File: src/rtl/fetch_unit_pkg.sv
// Shared constants and the fetch FSM state encoding for the instruction-fetch stage.
package fetch_unit_pkg;

  localparam logic [31:0] NOP_INSTR = 32'h0000_0013;

  typedef enum logic [2:0] {
    ST_RESET      = 3'd0,
    ST_IDLE       = 3'd1,
    ST_REQ        = 3'd2,
    ST_WAIT       = 3'd3,
    ST_FLUSH_REQ  = 3'd4,
    ST_FLUSH_WAIT = 3'd5
  } fetch_state_e;

endpackage

File: src/rtl/fetch_fifo.sv
// Small prefetch FIFO holding {pc, instr} pairs; flush wins over push, push at full is
// accepted only together with a pop.
module fetch_fifo #(
  parameter int unsigned DEPTH = 2,
  parameter int unsigned WIDTH = 64,
  localparam int unsigned CW = $clog2(DEPTH + 1)
) (
  input  logic             clk,
  input  logic             rst_n,
  input  logic             push,
  input  logic             pop,
  input  logic             flush,
  input  logic [WIDTH-1:0] data_i,
  output logic [WIDTH-1:0] head_o,
  output logic [CW-1:0]    count_o,
  output logic             empty_o,
  output logic             full_o
);

  localparam int unsigned PW = (DEPTH > 1) ? $clog2(DEPTH) : 1;

  logic [WIDTH-1:0] mem_q [DEPTH];
  logic [WIDTH-1:0] mem_d [DEPTH];
  logic [PW-1:0]    rd_ptr_q, rd_ptr_d, wr_ptr_q, wr_ptr_d;
  logic [CW-1:0]    count_q, count_d;
  logic             do_push, do_pop;

  // Explicit wrap so non-power-of-two depths work.
  function automatic logic [PW-1:0] ptr_inc(input logic [PW-1:0] p);
    return (p == PW'(DEPTH - 1)) ? '0 : p + 1'b1;
  endfunction

  always_comb begin
    do_pop   = pop && (count_q != '0);
    do_push  = push && ((count_q != CW'(DEPTH)) || do_pop);
    mem_d    = mem_q;
    rd_ptr_d = rd_ptr_q;
    wr_ptr_d = wr_ptr_q;
    count_d  = count_q;
    if (flush) begin
      rd_ptr_d = '0;
      wr_ptr_d = '0;
      count_d  = '0;
    end else begin
      if (do_push) begin
        mem_d[wr_ptr_q] = data_i;
        wr_ptr_d        = ptr_inc(wr_ptr_q);
      end
      if (do_pop) rd_ptr_d = ptr_inc(rd_ptr_q);
      count_d = count_q + CW'(do_push) - CW'(do_pop);
    end
  end

  always_ff @(posedge clk) begin
    if (!rst_n) begin
      mem_q    <= '{default: '0};
      rd_ptr_q <= '0;
      wr_ptr_q <= '0;
      count_q  <= '0;
    end else begin
      mem_q    <= mem_d;
      rd_ptr_q <= rd_ptr_d;
      wr_ptr_q <= wr_ptr_d;
      count_q  <= count_d;
    end
  end

  assign head_o  = mem_q[rd_ptr_q];
  assign count_o = count_q;
  assign empty_o = (count_q == '0);
  assign full_o  = (count_q == CW'(DEPTH));

endmodule

File: src/rtl/fetch_unit.sv
// Instruction-fetch stage: owns the PC, runs the req/gnt/rvalid fetch bus with one
// outstanding transaction, and feeds IF/ID from a prefetch FIFO.
module fetch_unit
  import fetch_unit_pkg::*;
#(
  parameter int unsigned                  INSTR_ADDR_WIDTH = 32,
  parameter logic [INSTR_ADDR_WIDTH-1:0]  BOOT_ADDR        = '0,
  parameter int unsigned                  FIFO_DEPTH       = 2
) (
  input  logic                        clk,
  input  logic                        rst_n,
  input  logic                        fetch_stall_i,
  input  logic                        branch_taken_i,
  input  logic [INSTR_ADDR_WIDTH-1:0] branch_target_i,
  output logic                        instr_req_o,
  output logic [INSTR_ADDR_WIDTH-1:0] instr_addr_o,
  input  logic                        instr_gnt_i,
  input  logic                        instr_rvalid_i,
  input  logic [INSTR_ADDR_WIDTH-1:0] instr_rdata_i,
  output logic                        instr_valid_o,
  output logic [INSTR_ADDR_WIDTH-1:0] instr_o,
  output logic [INSTR_ADDR_WIDTH-1:0] pc_o,
  output logic [2:0]                  dbg_state_o
);

  localparam int unsigned W  = INSTR_ADDR_WIDTH;
  localparam int unsigned CW = $clog2(FIFO_DEPTH + 1);

  fetch_state_e   state_q, state_d;
  logic [W-1:0]   fetch_addr_q, fetch_addr_d;
  logic [W-1:0]   pend_addr_q, pend_addr_d;
  logic [W-1:0]   target;
  logic           push, pop, space, empty, full;
  logic [CW-1:0]  count;
  logic [2*W-1:0] head;
  logic           unused_tgt_lsbs;

  assign target          = {branch_target_i[W-1:2], 2'b00};
  assign unused_tgt_lsbs = ^branch_target_i[1:0];

  assign pop   = !empty && !fetch_stall_i && !branch_taken_i;
  assign push  = (state_q == ST_WAIT) && instr_rvalid_i && !branch_taken_i;
  assign space = full ? (pop && !push)
                      : ((int'(count) + int'(push) - int'(pop)) < int'(FIFO_DEPTH));

  // Valid/ready: a request is accepted on a cycle with req && gnt; req and addr hold
  // until then. rvalid returns one response per grant, never in the grant cycle.
  always_comb begin
    state_d      = state_q;
    fetch_addr_d = fetch_addr_q;
    pend_addr_d  = pend_addr_q;
    instr_req_o  = 1'b0;
    instr_addr_o = fetch_addr_q;
    case (state_q)
      ST_RESET: state_d = ST_REQ;
      ST_IDLE: begin
        if (branch_taken_i) begin
          fetch_addr_d = target;
          state_d      = ST_REQ;
        end else if (space) begin
          state_d = ST_REQ;
        end
      end
      ST_REQ: begin
        instr_req_o = 1'b1;
        if (branch_taken_i) begin
          fetch_addr_d = target;
          pend_addr_d  = fetch_addr_q;
          state_d      = instr_gnt_i ? ST_FLUSH_WAIT : ST_FLUSH_REQ;
        end else if (instr_gnt_i) begin
          fetch_addr_d = fetch_addr_q + W'(4);
          state_d      = ST_WAIT;
        end
      end
      ST_WAIT: begin
        if (instr_rvalid_i) begin
          if (branch_taken_i) begin
            fetch_addr_d = target;
            state_d      = ST_REQ;
          end else if (space) begin
            instr_req_o = 1'b1;
            if (instr_gnt_i) begin
              fetch_addr_d = fetch_addr_q + W'(4);
              state_d      = ST_WAIT;
            end else begin
              state_d = ST_REQ;
            end
          end else begin
            state_d = ST_IDLE;
          end
        end else if (branch_taken_i) begin
          fetch_addr_d = target;
          state_d      = ST_FLUSH_WAIT;
        end
      end
      ST_FLUSH_REQ: begin
        // The raised request keeps its pre-branch address until granted.
        instr_req_o  = 1'b1;
        instr_addr_o = pend_addr_q;
        if (branch_taken_i) fetch_addr_d = target;
        if (instr_gnt_i) state_d = ST_FLUSH_WAIT;
      end
      ST_FLUSH_WAIT: begin
        if (branch_taken_i) fetch_addr_d = target;
        if (instr_rvalid_i) state_d = ST_REQ;
      end
      default: state_d = ST_RESET;
    endcase
  end

  always_ff @(posedge clk) begin
    if (!rst_n) begin
      state_q      <= ST_RESET;
      fetch_addr_q <= BOOT_ADDR;
      pend_addr_q  <= BOOT_ADDR;
    end else begin
      state_q      <= state_d;
      fetch_addr_q <= fetch_addr_d;
      pend_addr_q  <= pend_addr_d;
    end
  end

  // Pushed PC is the address just before fetch_addr, which advanced on the grant.
  fetch_fifo #(
    .DEPTH (FIFO_DEPTH),
    .WIDTH (2 * W)
  ) u_fifo (
    .clk     (clk),
    .rst_n   (rst_n),
    .push    (push),
    .pop     (pop),
    .flush   (branch_taken_i),
    .data_i  ({fetch_addr_q - W'(4), instr_rdata_i}),
    .head_o  (head),
    .count_o (count),
    .empty_o (empty),
    .full_o  (full)
  );

  assign instr_valid_o = !empty;
  assign instr_o       = empty ? W'(NOP_INSTR) : head[W-1:0];
  assign pc_o          = empty ? '0 : head[2*W-1:W];
  assign dbg_state_o   = state_q;

endmodule

File: config.mk
export PLATFORM = asap7
export DESIGN_NAME = fetch_unit
export DESIGN_NICKNAME = d
export VERILOG_FILES = /design/src/rtl/fetch_unit_pkg.sv /design/src/rtl/fetch_fifo.sv /design/src/rtl/fetch_unit.sv
export SDC_FILE = /design/constraint.sdc
export NUM_CORES = 1
export LEC_CHECK = 0
export BUFFER_PORTS_ARGS = -buffer_cell BUFx2_ASAP7_75t_R
export CAP_MARGIN = 20
export CORE_MARGIN = 2
export CORE_UTILIZATION = 45
export CORNER = BC
export DETAILED_ROUTE_END_ITERATION = 7
export MAX_ROUTING_LAYER = M5
export PLACE_DENSITY_LB_ADDON = 0.12
export SYNTH_ARGS = -nofsm -noshare
export SYNTH_HDL_FRONTEND = slang
export SYNTH_HIERARCHICAL = 1
export SYNTH_MINIMUM_KEEP_SIZE = 0
export SYNTH_SLANG_ARGS = --single-unit
File: constraint.sdc
# times in ps, capacitances in fF
create_clock -name clk -period 250 [get_ports clk]
set_input_delay 12.5 -clock clk [delete_from_list [all_inputs] [get_ports clk]]
set_output_delay 12.5 -clock clk [all_outputs]
set_load 5 [all_outputs]
==> metrics, run 1 <==
outcome=complete, but fails checks; failing checks=negative setup slack; nets=between 1,500 and 2,000; slowest CP cell=DFFHQNx3; GRT overflow=0; CTS Root Cell=BUFx4; CTS HTree Levels=4; final-report setup violation count=30; worst-case clock buffer depth=2; Arrival @ worst endpoint=approximately 250 ps; Mean Syn Cell Area=roughly 0.12 sq um; fraction of registers with async set/reset=0%; core area=~370 sq um; worst setup margin=-15.3 ps; WL M3=roughly 2100 um; Clk Latency, worst-skew pair=~67 ps; cell-by-cell trace of the critical path=BUFx16f, NAND2x1, OA21x2, AND2x4, BUFx2; chip height=23.3 um; critical path depth in cells=5; Top delay family on crit path=flip-flops; GRT Overall Usage=between 10% and 20%; Power Dens Cells=~25,000 mW/mm^2; R2R Path Start=dbg_state_o[0]; Crit Reg-Reg Endpoint=u_fifo/mem_q[64]; reg2reg setup slack=between 3 and 4 ps; commonest non-fill, non-tap cells in the layout=354 x BUFx2, 198 x DFFHQNx1, 195 x INVx1; CTS buffer count=17; Top FF cell, synth=DFFHQNx1; clk sinks=just under 200; Die X=23.3 um; Synth top area share=approximately a third; Peak VDD IR=0.00751 V; Finished Core Util=between 50% and 60%; Hold Vio Cnt, Final=0; hold path depth=5; CP max stage delay=59 ps; leakage=162 nW; max frequency=around 3800 MHz; die area=~540 sq um; maximum number of pins on one net before global-route repair=between 90 and 100; Cell Area, Synth=168 sq um; vias=between 10,000 and 15,000; final WL=4290 um; DR WL/cell=between 2 and 2.5 um; hold_sp=branch_taken_i; HPWL Detailed=between 2000 and 3000 um; Post-Synthesis Cells=1,420; Pre-Repair DR Iteration Count=4; CTS tree=built; M2 wire length=1750 um; Max-Cap Viols=0; Final period util=106%; area leader, netlist=DFFHQNx1; yosys warns=33; Buf+Inv Stages, Crit Path=2; minimum clock period=around 270 ps; post-synthesis sequential area ratio=between 30% and 40%; Pins Over Slew Limit=0; Initial Util=45.5%; top cells by area, synth=DFFHQNx1 34%, OA211x2 12%, AO21x1 8.3%, NAND2x1 7.8%, OA21x2 6.7%; startpoint types=flip-flop; R2R depth=8; Placer Congestion=~0.60; Clock transition at path regs=14 ps; RSZ-0062 raised after global routing=true; worst-margin pin slew=about 110 ps; Mapped Nets=roughly 1,500; area delta synth->final=25.7%; area post-placement=between 150 and 200 sq um; first-pass GRT wire length=between 6000 and 7000 um; area of the multi-input gates=between 90 and 100 sq um; crit path capture type=output port; Seq cells post-synth=a little under 200; fillers=a little over 2,000; distinct cell type count after synthesis=37; Final ANT Viol Nets=0; Ports=~170; commonest non-fill, non-tap cell in the layout=BUFx2; port bufs=168; Worst Path Required=238 ps; row cnt=71; Relative slew margins=65.9%; Worst Path Max Fanout=between 40 and 50; worst setup path class=flip-flop to output port; fin area=about 210 sq um; fraction of layout cells with a size suffix above 1=between 50% and 60%; Endpoint, Worst Hold=u_fifo/wr_ptr_q; vias in the first global route=about 13,000; post-route DRC violation count=0; Register Area=just under 60 sq um; Clock Skews=approximately 4.6 ps; Routed M4 length=between 300 and 400 um; DR iter-0 viols=approximately 320; HP Class=input port to flip-flop; vias per inst=~7; # diodes=0
==> kinds of logic (layout without fill, tap and decap cells) <==
logic type | count (synthesis) | after routing | share of synthesized area (%)
XOR/XNOR | 37 | 37 | 3.53
AND/OR/NAND/NOR | 345 | 345 | 18.4
flip-flops | 199 | 199 | 34.5
AO/OA/AOI/OAI | 502 | 502 | 31.6
buffers and inverters | 337 | 718 | 12.0
==> Yosys cell counts, types with 4 or more instances <==
cell,n
XNOR2x2,32
BUFx2,106
AO32x1,16
XOR2x2,4
DFFHQNx1,199
OA21x2,111
BUFx6f,14
OR4x1,6
AND5x1,7
AND2x2,90
AND4x1,10
OAI21x1,8
NAND2x1,150
OR3x1,14
OA211x2,171
AND3x1,33
OR2x2,12
AOI21x1,10
NOR2x1,15
BUFx3,16
OAI22x1,4
AO21x1,160
INVx1,198
AO221x1,12
AO22x1,4
==> area by class of cell <==
| class | instances | area share, % |
|---|---|---|
| clock inverter | 11 | 1.03 |
| clock buffer | 21 | 2.23 |
| inverter | 199 | 4.16 |
| multi-input combinational | 884 | 43.6 |
| timing repair buffer | 487 | 19.5 |
| tap | 142 | 1.96 |
| sequential | 199 | 27.4 |
==> stage by stage <==
step           hold slack, ps  TNS, ps  std cells  power (mW)  setup slack [ps]
6_report                 3.18     -172       1943        5.39             -15.3
5_1_grt                 0.151     -474       1943        5.55             -14.1
4_1_cts                0.0294   -0.542       1933        5.26            -0.436
3_5_place_dp             36.2        0       1676        3.98              5.73
3_3_place_gp             36.1        0       1676        3.97              7.69
2_1_floorplan            20.4    -50.3       1420        3.52             -7.05
==> where the power goes <==
| part | switching, mW | internal [mW] |
|---|---|---|
| clock | 0.510 | 0.573 |
| combinational | 1.30 | 1.44 |
| sequential | 0.111 | 1.45 |
| total | 1.92 | 3.46 |
==> registers in the layout, indices dropped and copies added (netlist names) <==
signal and count:
u_fifo/mem_q 128, fetch_addr_q 32, u_fifo/rd_ptr_q 1, u_fifo/count_o 2
dbg_state_o 3, pend_addr_q 32, u_fifo/wr_ptr_q 1
==> worst max path at each step <==
stage                     from                 to  slack [ps]
2_1_floorplan  fetch_addr_q[2]  u_fifo/mem_q[123]          -7
3_3_place_gp   fetch_addr_q[4]  u_fifo/mem_q[123]           8
3_5_place_dp   fetch_addr_q[2]   u_fifo/mem_q[59]           6
4_1_cts         dbg_state_o[0]   instr_addr_o[12]        -0.4
5_1_grt        u_fifo/rd_ptr_q        instr_o[22]         -14
6_report       u_fifo/rd_ptr_q         instr_o[3]         -15
==> per-layer routing <==
metal / vias to the layer above / global-route usage, % / part of all wire (%)
M3: 669 / 18.4 / 48
M5: 0 / 1.69 / 2.2
M1: 5529 / - / -
M2: 7348 / 22.1 / 41
M6: 0 / - / 0
M4: 87 / 3.05 / 9.0
M7: - / - / 0
==> tightest hold or removal path, cell delays in order <==
cell and delay [ps]:
BUFx2 10, BUFx2 16, INVx1 9, AND2x2 18, OA21x2 12
==> timing repair <==
item,4_1_cts,5_1_grt
setup buffers,7,3
hold buffers,214,6
hold endpoints to repair,102,6
endpoints found under the setup margin,92,108
gates resized for setup,62,91
cloned,4,1
pin swaps,0,17
Power figures use the tool's default switching activity.
==> run 2: changes to the inputs <==
--- a/config.mk
+++ b/config.mk
@@ -15,6 +15,4 @@
 export PLACE_DENSITY_LB_ADDON = 0.12
 export SYNTH_ARGS = -nofsm -noshare
 export SYNTH_HDL_FRONTEND = slang
-export SYNTH_HIERARCHICAL = 1
-export SYNTH_MINIMUM_KEEP_SIZE = 0
 export SYNTH_SLANG_ARGS = --single-unit
==> run 2 against run 1 <==
The run still ends with negative setup slack unresolved. Utilization grew 0.091 points. Total power grew 1.5%. Fmax is 4.3% higher. Sequential power grew 4%. Die area decreased by 4.5%. First-iteration DRC count up 13%. Clock power about the same. Synthesized area decreased by 5.4%. Critical path depth grew 3. Combinational power is essentially flat. Design area fell by 5.4%. Count of clock-buffer cells in the layout up 5.
==> metrics, run 2 <==
top cells by area, synth=DFFHQNx1 36%, OA211x2 15%, NAND2x1 11%, BUFx2 5.4%, AND2x2 4.1%; DR iter-0 viols=359 (+13%); Pre-Repair DR Iteration Count=4 (unchanged); startpoint types=flip-flop; fraction of registers with async set/reset=0% (unchanged); HPWL Detailed=2650 um (-6.5%); Seq cells post-synth=199 (unchanged); # diodes=0 (unchanged); worst-case clock buffer depth=2 (unchanged); Commonest cells post-synth=202 x OA211x2, 201 x NAND2x1, 199 x DFFHQNx1; max reg flops=128 (unchanged); Power Dens Cells=27,300 mW/mm^2 (+7.3%); Ports=171 (unchanged); GRT Overall Usage=11.5% (-0.56 points); Cell Area, Synth=159 sq um (-5.4%); distinct cell type count after synthesis=31 (-16%); Arrival @ worst endpoint=242 ps (-11 ps); GRT overflow=0 (unchanged); largest family of logic cells by synthesized area=simple AND/OR/NAND/NOR gates; commonest non-fill, non-tap cell in the layout=BUFx2; Mean Syn Cell Area=0.123 sq um (+4.1%); Final ANT Viol Nets=0 (unchanged); CP max stage delay=44 ps (-15 ps); Synth top area share=36.4% (+2.0 points); core area=349 sq um (-5.5%); post-synthesis adder-cell area fraction=0% (unchanged); vias per inst=7.25 (+3.3%); Relative slew margins=67.0% (+1.1 points); Clk Latency, worst-skew pair=65 ps (about the same); Pins Over Slew Limit=0 (unchanged); most frequent CP cell=BUFx6f; first-pass GRT wire length=6150 um (-6.3%); chip height=22.8 um (-2.3%); crit path capture type=output port; Mapped Nets=1,361 (-8.7%); area leader, netlist=DFFHQNx1; leakage=148 nW (-8.6%); Worst Path Required=238 ps (about the same); cell-by-cell trace of the critical path=BUFx3, NAND2x2, BUFx6f, NOR2x2, BUFx6f, NAND2x1, OA21x2, BUFx6f; Initial Util=45.6% (+0.077 points); fraction of layout cells with a size suffix above 1=56.3% (+2.3 points); minimum clock period=254 ps (-11.1 ps); worst setup path class=flip-flop to output port; CTS Root Cell=BUFx4; final-report setup violation count=31 (+3.3%); Die X=22.8 um (-2.3%); DR WL/cell=2.24 um (+1.4%); vias in the first global route=11,676 (-7.0%); Tot Pwr=5.47 mW (+1.5%); maximum number of pins on one net before global-route repair=67 (-30%); biggest regs=u_fifo.mem_q: 128 flops, fetch_addr_q: 32 flops, pend_addr_q: 32 flops; die area=520 sq um (-4.5%); HP Class=input port to flip-flop; Post-Synthesis Cells=1,291 (-9.1%); Placed Cells=1,548 (-7.6%); count leader, synth=OA211x2; post-route DRC violation count=0 (unchanged); Final period util=102% (-4.4 points); Placer Congestion=0.617 (+2.5%); row cnt=69 (-2.8%); port bufs=168 (unchanged); RSZ-0062 raised after global routing=true; worst-margin pin slew=106 ps (-3.46 ps); yosys warns=1 (-97%); area delta synth->final=25.7% (about the same); failing checks=negative setup slack; outcome=complete, but fails checks; commonest non-fill, non-tap cells in the layout=315 x BUFx2, 202 x OA211x2, 196 x DFFHQNx1; CTS HTree Levels=4 (unchanged); CTS tree=built; max frequency=3930 MHz (+4.3%); post-synthesis sequential area ratio=36.4% (+2.0 points); fillers=1,950 (-4.2%); worst setup margin=-4.24 ps (+11.1 ps); final WL=3990 um (-7.1%); nets=1,699 (-8.6%); clk sinks=199 (unchanged); Simple-Gate Fraction of Synth Area=25.8% (+7.4 points); Top reg by flops=u_fifo.mem_q; hold slack=3.40 ps (+0.220 ps); Top FF cell, synth=DFFHQNx1; Buf+Inv Stages, Crit Path=4 (+2); complex-gate fraction of the synthesized area=25.4% (-6.3 points); Clock transition at path regs=14 ps (about the same); slowest CP cell=DFFHQNx1; Worst Path Max Fanout=8 (-82%); vias=12,898 (-5.4%); Peak VDD IR=0.00910 V (+21%); setup TNS=-83.9 ps (+87.9 ps); Top delay family on crit path=buffers and inverters; CTS buffer count=17 (unchanged); Max-Cap Viols=0 (unchanged); Clock Skews=5.04 ps (+0.405 ps); fin cells=1,780 (-8.4%); synthesized-area fraction occupied by xor and xnor cells=3.53% (-0.0096 points); Hold Vio Cnt, Final=0 (unchanged)
run 2: worst min-delay path, delay by kind of cell:
kind | cells | cell delay, ps
AO/OA/AOI/OAI | 1 | 11
buffers and inverters | 4 | 48
AND/OR/NAND/NOR | 1 | 8
run 2: logic make-up (layout without fill, tap and decap cells):
logic type	count (synthesis)	in the layout
compound gates	364	364
simple gates	456	457
buf+inv	237	587
xor+xnor	35	35
flops	199	199
run 2: report_power, final:
group | internal (mW) | leakage, nW | total [mW] | switching (mW)
registers | 1.47 | 32.9 | 1.62 | 0.148
clock network | 0.635 | 5.69 | 1.10 | 0.468
logic | 1.43 | 110 | 2.75 | 1.32
run 2: what timing repair did:
action | CTS | global route
setup buffers | 4 | 9
gates cloned | 5 | 2
hold buffers | 176 | 4
pin swaps | 26 | 5
setup endpoints to repair | 86 | 76
gates resized for setup | 134 | 18
endpoints found under the hold margin | 101 | 4
run 2: final cells by class:
cell class | instances | area (sq um) | share of cell area, %
sequential | 199 | 58.1 | 29.0
clock buffer | 26 | 5.53 | 2.76
timing repair buffer | 441 | 38.0 | 19.0
clock inverter | 6 | 0.525 | 0.262
multi-input combinational | 856 | 88.9 | 44.4
tap | 138 | 4.02 | 2.01
inverter | 114 | 5.03 | 2.51
run 2: through the flow:
stage                     worst slack, ps  util [%]  area (sq um)
after global placement               12.9      49.8           174
after detailed placement             12.5      49.8           174
final                               -4.24      57.3           200
after CTS                           -10.1      56.6           198
after floorplan                    -0.779         -           159
after global routing                -13.4      57.3           200
run 2: path summary, 6_finish.rpt:
check / start / end / slack (ps) / cells past startpoint
worst min-delay path: branch_target_i[23] / fetch_addr_q[23] / 3 / 6
worst min register to register: fetch_addr_q[1] / fetch_addr_q[1] / 50 / 2
worst max-delay path: dbg_state_o[0] / instr_addr_o[31] / -4 / 8
worst max register to register: dbg_state_o[0] / u_fifo.mem_q[76] / 4 / 8
run 2: layer usage:
metal	track usage (%)	up-vias	routed length [um]	part of all wire [%]
M1	-	5121	-	-
M2	21.6	7075	1710	43
M3	16.6	600	1850	46
M4	2.98	102	325	8.2
M5	2.06	0	100	2.5
M6	-	0	0	0
M7	-	-	0	0
==> run 3: changes to the inputs <==
--- a/config.mk
+++ b/config.mk
@@ -7,6 +7,7 @@
 export LEC_CHECK = 0
 export BUFFER_PORTS_ARGS = -buffer_cell BUFx2_ASAP7_75t_R
 export CAP_MARGIN = 20
+export CORE_ASPECT_RATIO = 0.7
 export CORE_MARGIN = 2
 export CORE_UTILIZATION = 45
 export CORNER = BC
==> run 3 against run 2 <==
The flow still finishes with violations (negative setup slack). Critical path type unchanged. Sequential power barely moved. Worst setup slack got worse by 16 ps. Cell count fell by 2.4%. Hold slack got worse by 2.3 ps. Total power rose by 0.77%. Die area rose by 0.47%. Wire length rose by 1.0%. First-iteration DRC count fell by 1.4%. Via count rose by 0.61%. Critical path depth fell by 4. Sequential share of layout area rose by 0.073 points. Combinational power fell by 3%.
==> metrics, run 3 (synthesis gave the netlist of run 2 again) <==
Relative slew margins=56.6% (-10 points); Final period util=108% (+6.4 points); Worst Path Required=238 ps (about the same); vias per inst=7.47 (+3.1%); Placer Congestion=0.604 (-2.2%); Die X=26.5 um (+16%); GRT overflow=0 (unchanged); clk sinks=199 (unchanged); commonest non-fill, non-tap cells in the layout=278 x BUFx2, 202 x OA211x2, 195 x DFFHQNx1; CTS buffer count=17 (unchanged); maximum number of pins on one net before global-route repair=68 (+1.5%); failing checks=negative setup slack; Worst Path Max Fanout=55 (+47); fin area=200 sq um (-0.23%); Placed Cells=1,531 (-1.1%); Max-Cap Viols=0 (unchanged); Final ANT Viol Nets=0 (unchanged); RSZ-0062 raised after global routing=true; Buf+Inv Stages, Crit Path=2 (-2); DR WL/cell=2.32 um (+3.5%); minimum clock period=270 ps (+16.1 ps); Clock Skews=6.49 ps (+1.45 ps); CP max stage delay=58 ps (+14 ps); Ports=171 (unchanged); Power Dens Cells=27,600 mW/mm^2 (+1.0%); Clock transition at path regs=12 ps (-2 ps); Top reg by flops=u_fifo.mem_q; row cnt=57 (-17%); core area=345 sq um (-1.2%); post-route DRC violation count=0 (unchanged); cell-by-cell trace of the critical path=BUFx24, NAND2x1, OA211x2, BUFx3; max reg flops=128 (unchanged); hold slack=1.05 ps (-2.34 ps); Initial Util=46.2% (+0.56 points); CTS Root Cell=BUFx8; die area=523 sq um (+0.47%); Clk Latency, worst-skew pair=62 ps (-3 ps); leakage=151 nW (+2.0%); startpoint types=flip-flop; Pins Over Slew Limit=0 (unchanged); # diodes=0 (unchanged); HP Class=input port to flip-flop; worst setup path class=flip-flop to output port; DR iter-0 viols=354 (-1.4%); final WL=4030 um (+1.0%); HPWL Detailed=2720 um (+2.5%); worst-case clock buffer depth=2 (unchanged); area post-placement=175 sq um (+0.35%); max frequency=3700 MHz (-6.0%); Pre-Repair DR Iteration Count=4 (unchanged); port bufs=168 (unchanged); GRT Overall Usage=11.5% (-0.053 points); CTS tree=built; chip height=19.7 um (-13%); vias=12,977 (+0.61%); CTS HTree Levels=4 (unchanged); fin cells=1,737 (-2.4%); Top delay family on crit path=flip-flops; area delta synth->final=25.4%; final-report setup violation count=29 (-6.5%); biggest regs=u_fifo.mem_q: 128 flops, fetch_addr_q: 32 flops, pend_addr_q: 32 flops; fraction of layout cells with a size suffix above 1=55.8% (-0.51 points); Hold Vio Cnt, Final=0 (unchanged); worst-margin pin slew=139 ps (+33.4 ps); vias in the first global route=11,736 (+0.51%); nets=1,681 (-1.1%); first-pass GRT wire length=6020 um (-2.1%); outcome=complete, but fails checks; slowest CP cell=DFFHQNx3; Finished Core Util=57.9% (+0.57 points); worst setup margin=-20.4 ps (-16.1 ps); Peak VDD IR=0.0107 V (+18%); crit path capture type=output port; commonest non-fill, non-tap cell in the layout=BUFx2; Arrival @ worst endpoint=258 ps (+16 ps)
==> run 3: layout make-up <==
class | instances | area, sq um
Clock inverter | 9 | 1.01
Fill cell | 1926 | 145
Sequential cell | 199 | 58.1
Inverter | 114 | 5.00
Clock buffer | 22 | 5.96
Multi-Input combinational cell | 855 | 88.8
Tap cell | 114 | 3.32
Timing Repair Buffer | 424 | 37.5
==> run 3: routing by layer <==
layer / global-route usage [%] / up-vias / wire (um)
M1: - / 5083 / -
M4: 2.68 / 145 / 300
M6: - / 0 / 0
M3: 16.9 / 657 / 1870
M5: 2.56 / 0 / 170
M7: - / - / 0
M2: 20.8 / 7092 / 1680
==> run 3: worst paths after layout <==
| kind | start | to | slack [ps] | cells after the start |
|---|---|---|---|---|
| max | u_fifo.rd_ptr_q | instr_o[5] | -20 | 4 |
| min | rst_n | u_fifo.mem_q[101] | 1 | 2 |
| max reg2reg | dbg_state_o[1] | u_fifo.mem_q[71] | -3 | 8 |
| min reg2reg | u_fifo.mem_q[18] | u_fifo.mem_q[18] | 51 | 2 |
==> run 3: where the power goes <==
part | internal [mW] | switching, mW
Combinational | 1.37 | 1.29
Sequential | 1.48 | 0.156
Clock | 0.694 | 0.517
Total | 3.54 | 1.97
==> run 3: repair_timing <==
| item | CTS | global route |
|---|---|---|
| setup buffers | 3 | 9 |
| setup endpoints to repair | 75 | 95 |
| gates cloned | 0 | 9 |
| endpoints found under the hold margin | 97 | 1 |
| resized for setup | 13 | 130 |
| pin swaps | 1 | 25 |
| hold buffers | 154 | 1 |
==> run 3: per-stage QoR <==
step           TNS [ps]  worst slack (ps)  total power, mW
2_1_floorplan     -1.24            -0.779             3.55
3_3_place_gp          0              9.34             4.02
3_5_place_dp          0              6.72             4.02
4_1_cts          -0.231            -0.231             5.29
5_1_grt            -399             -19.5             5.67
6_report           -285             -20.4             5.51
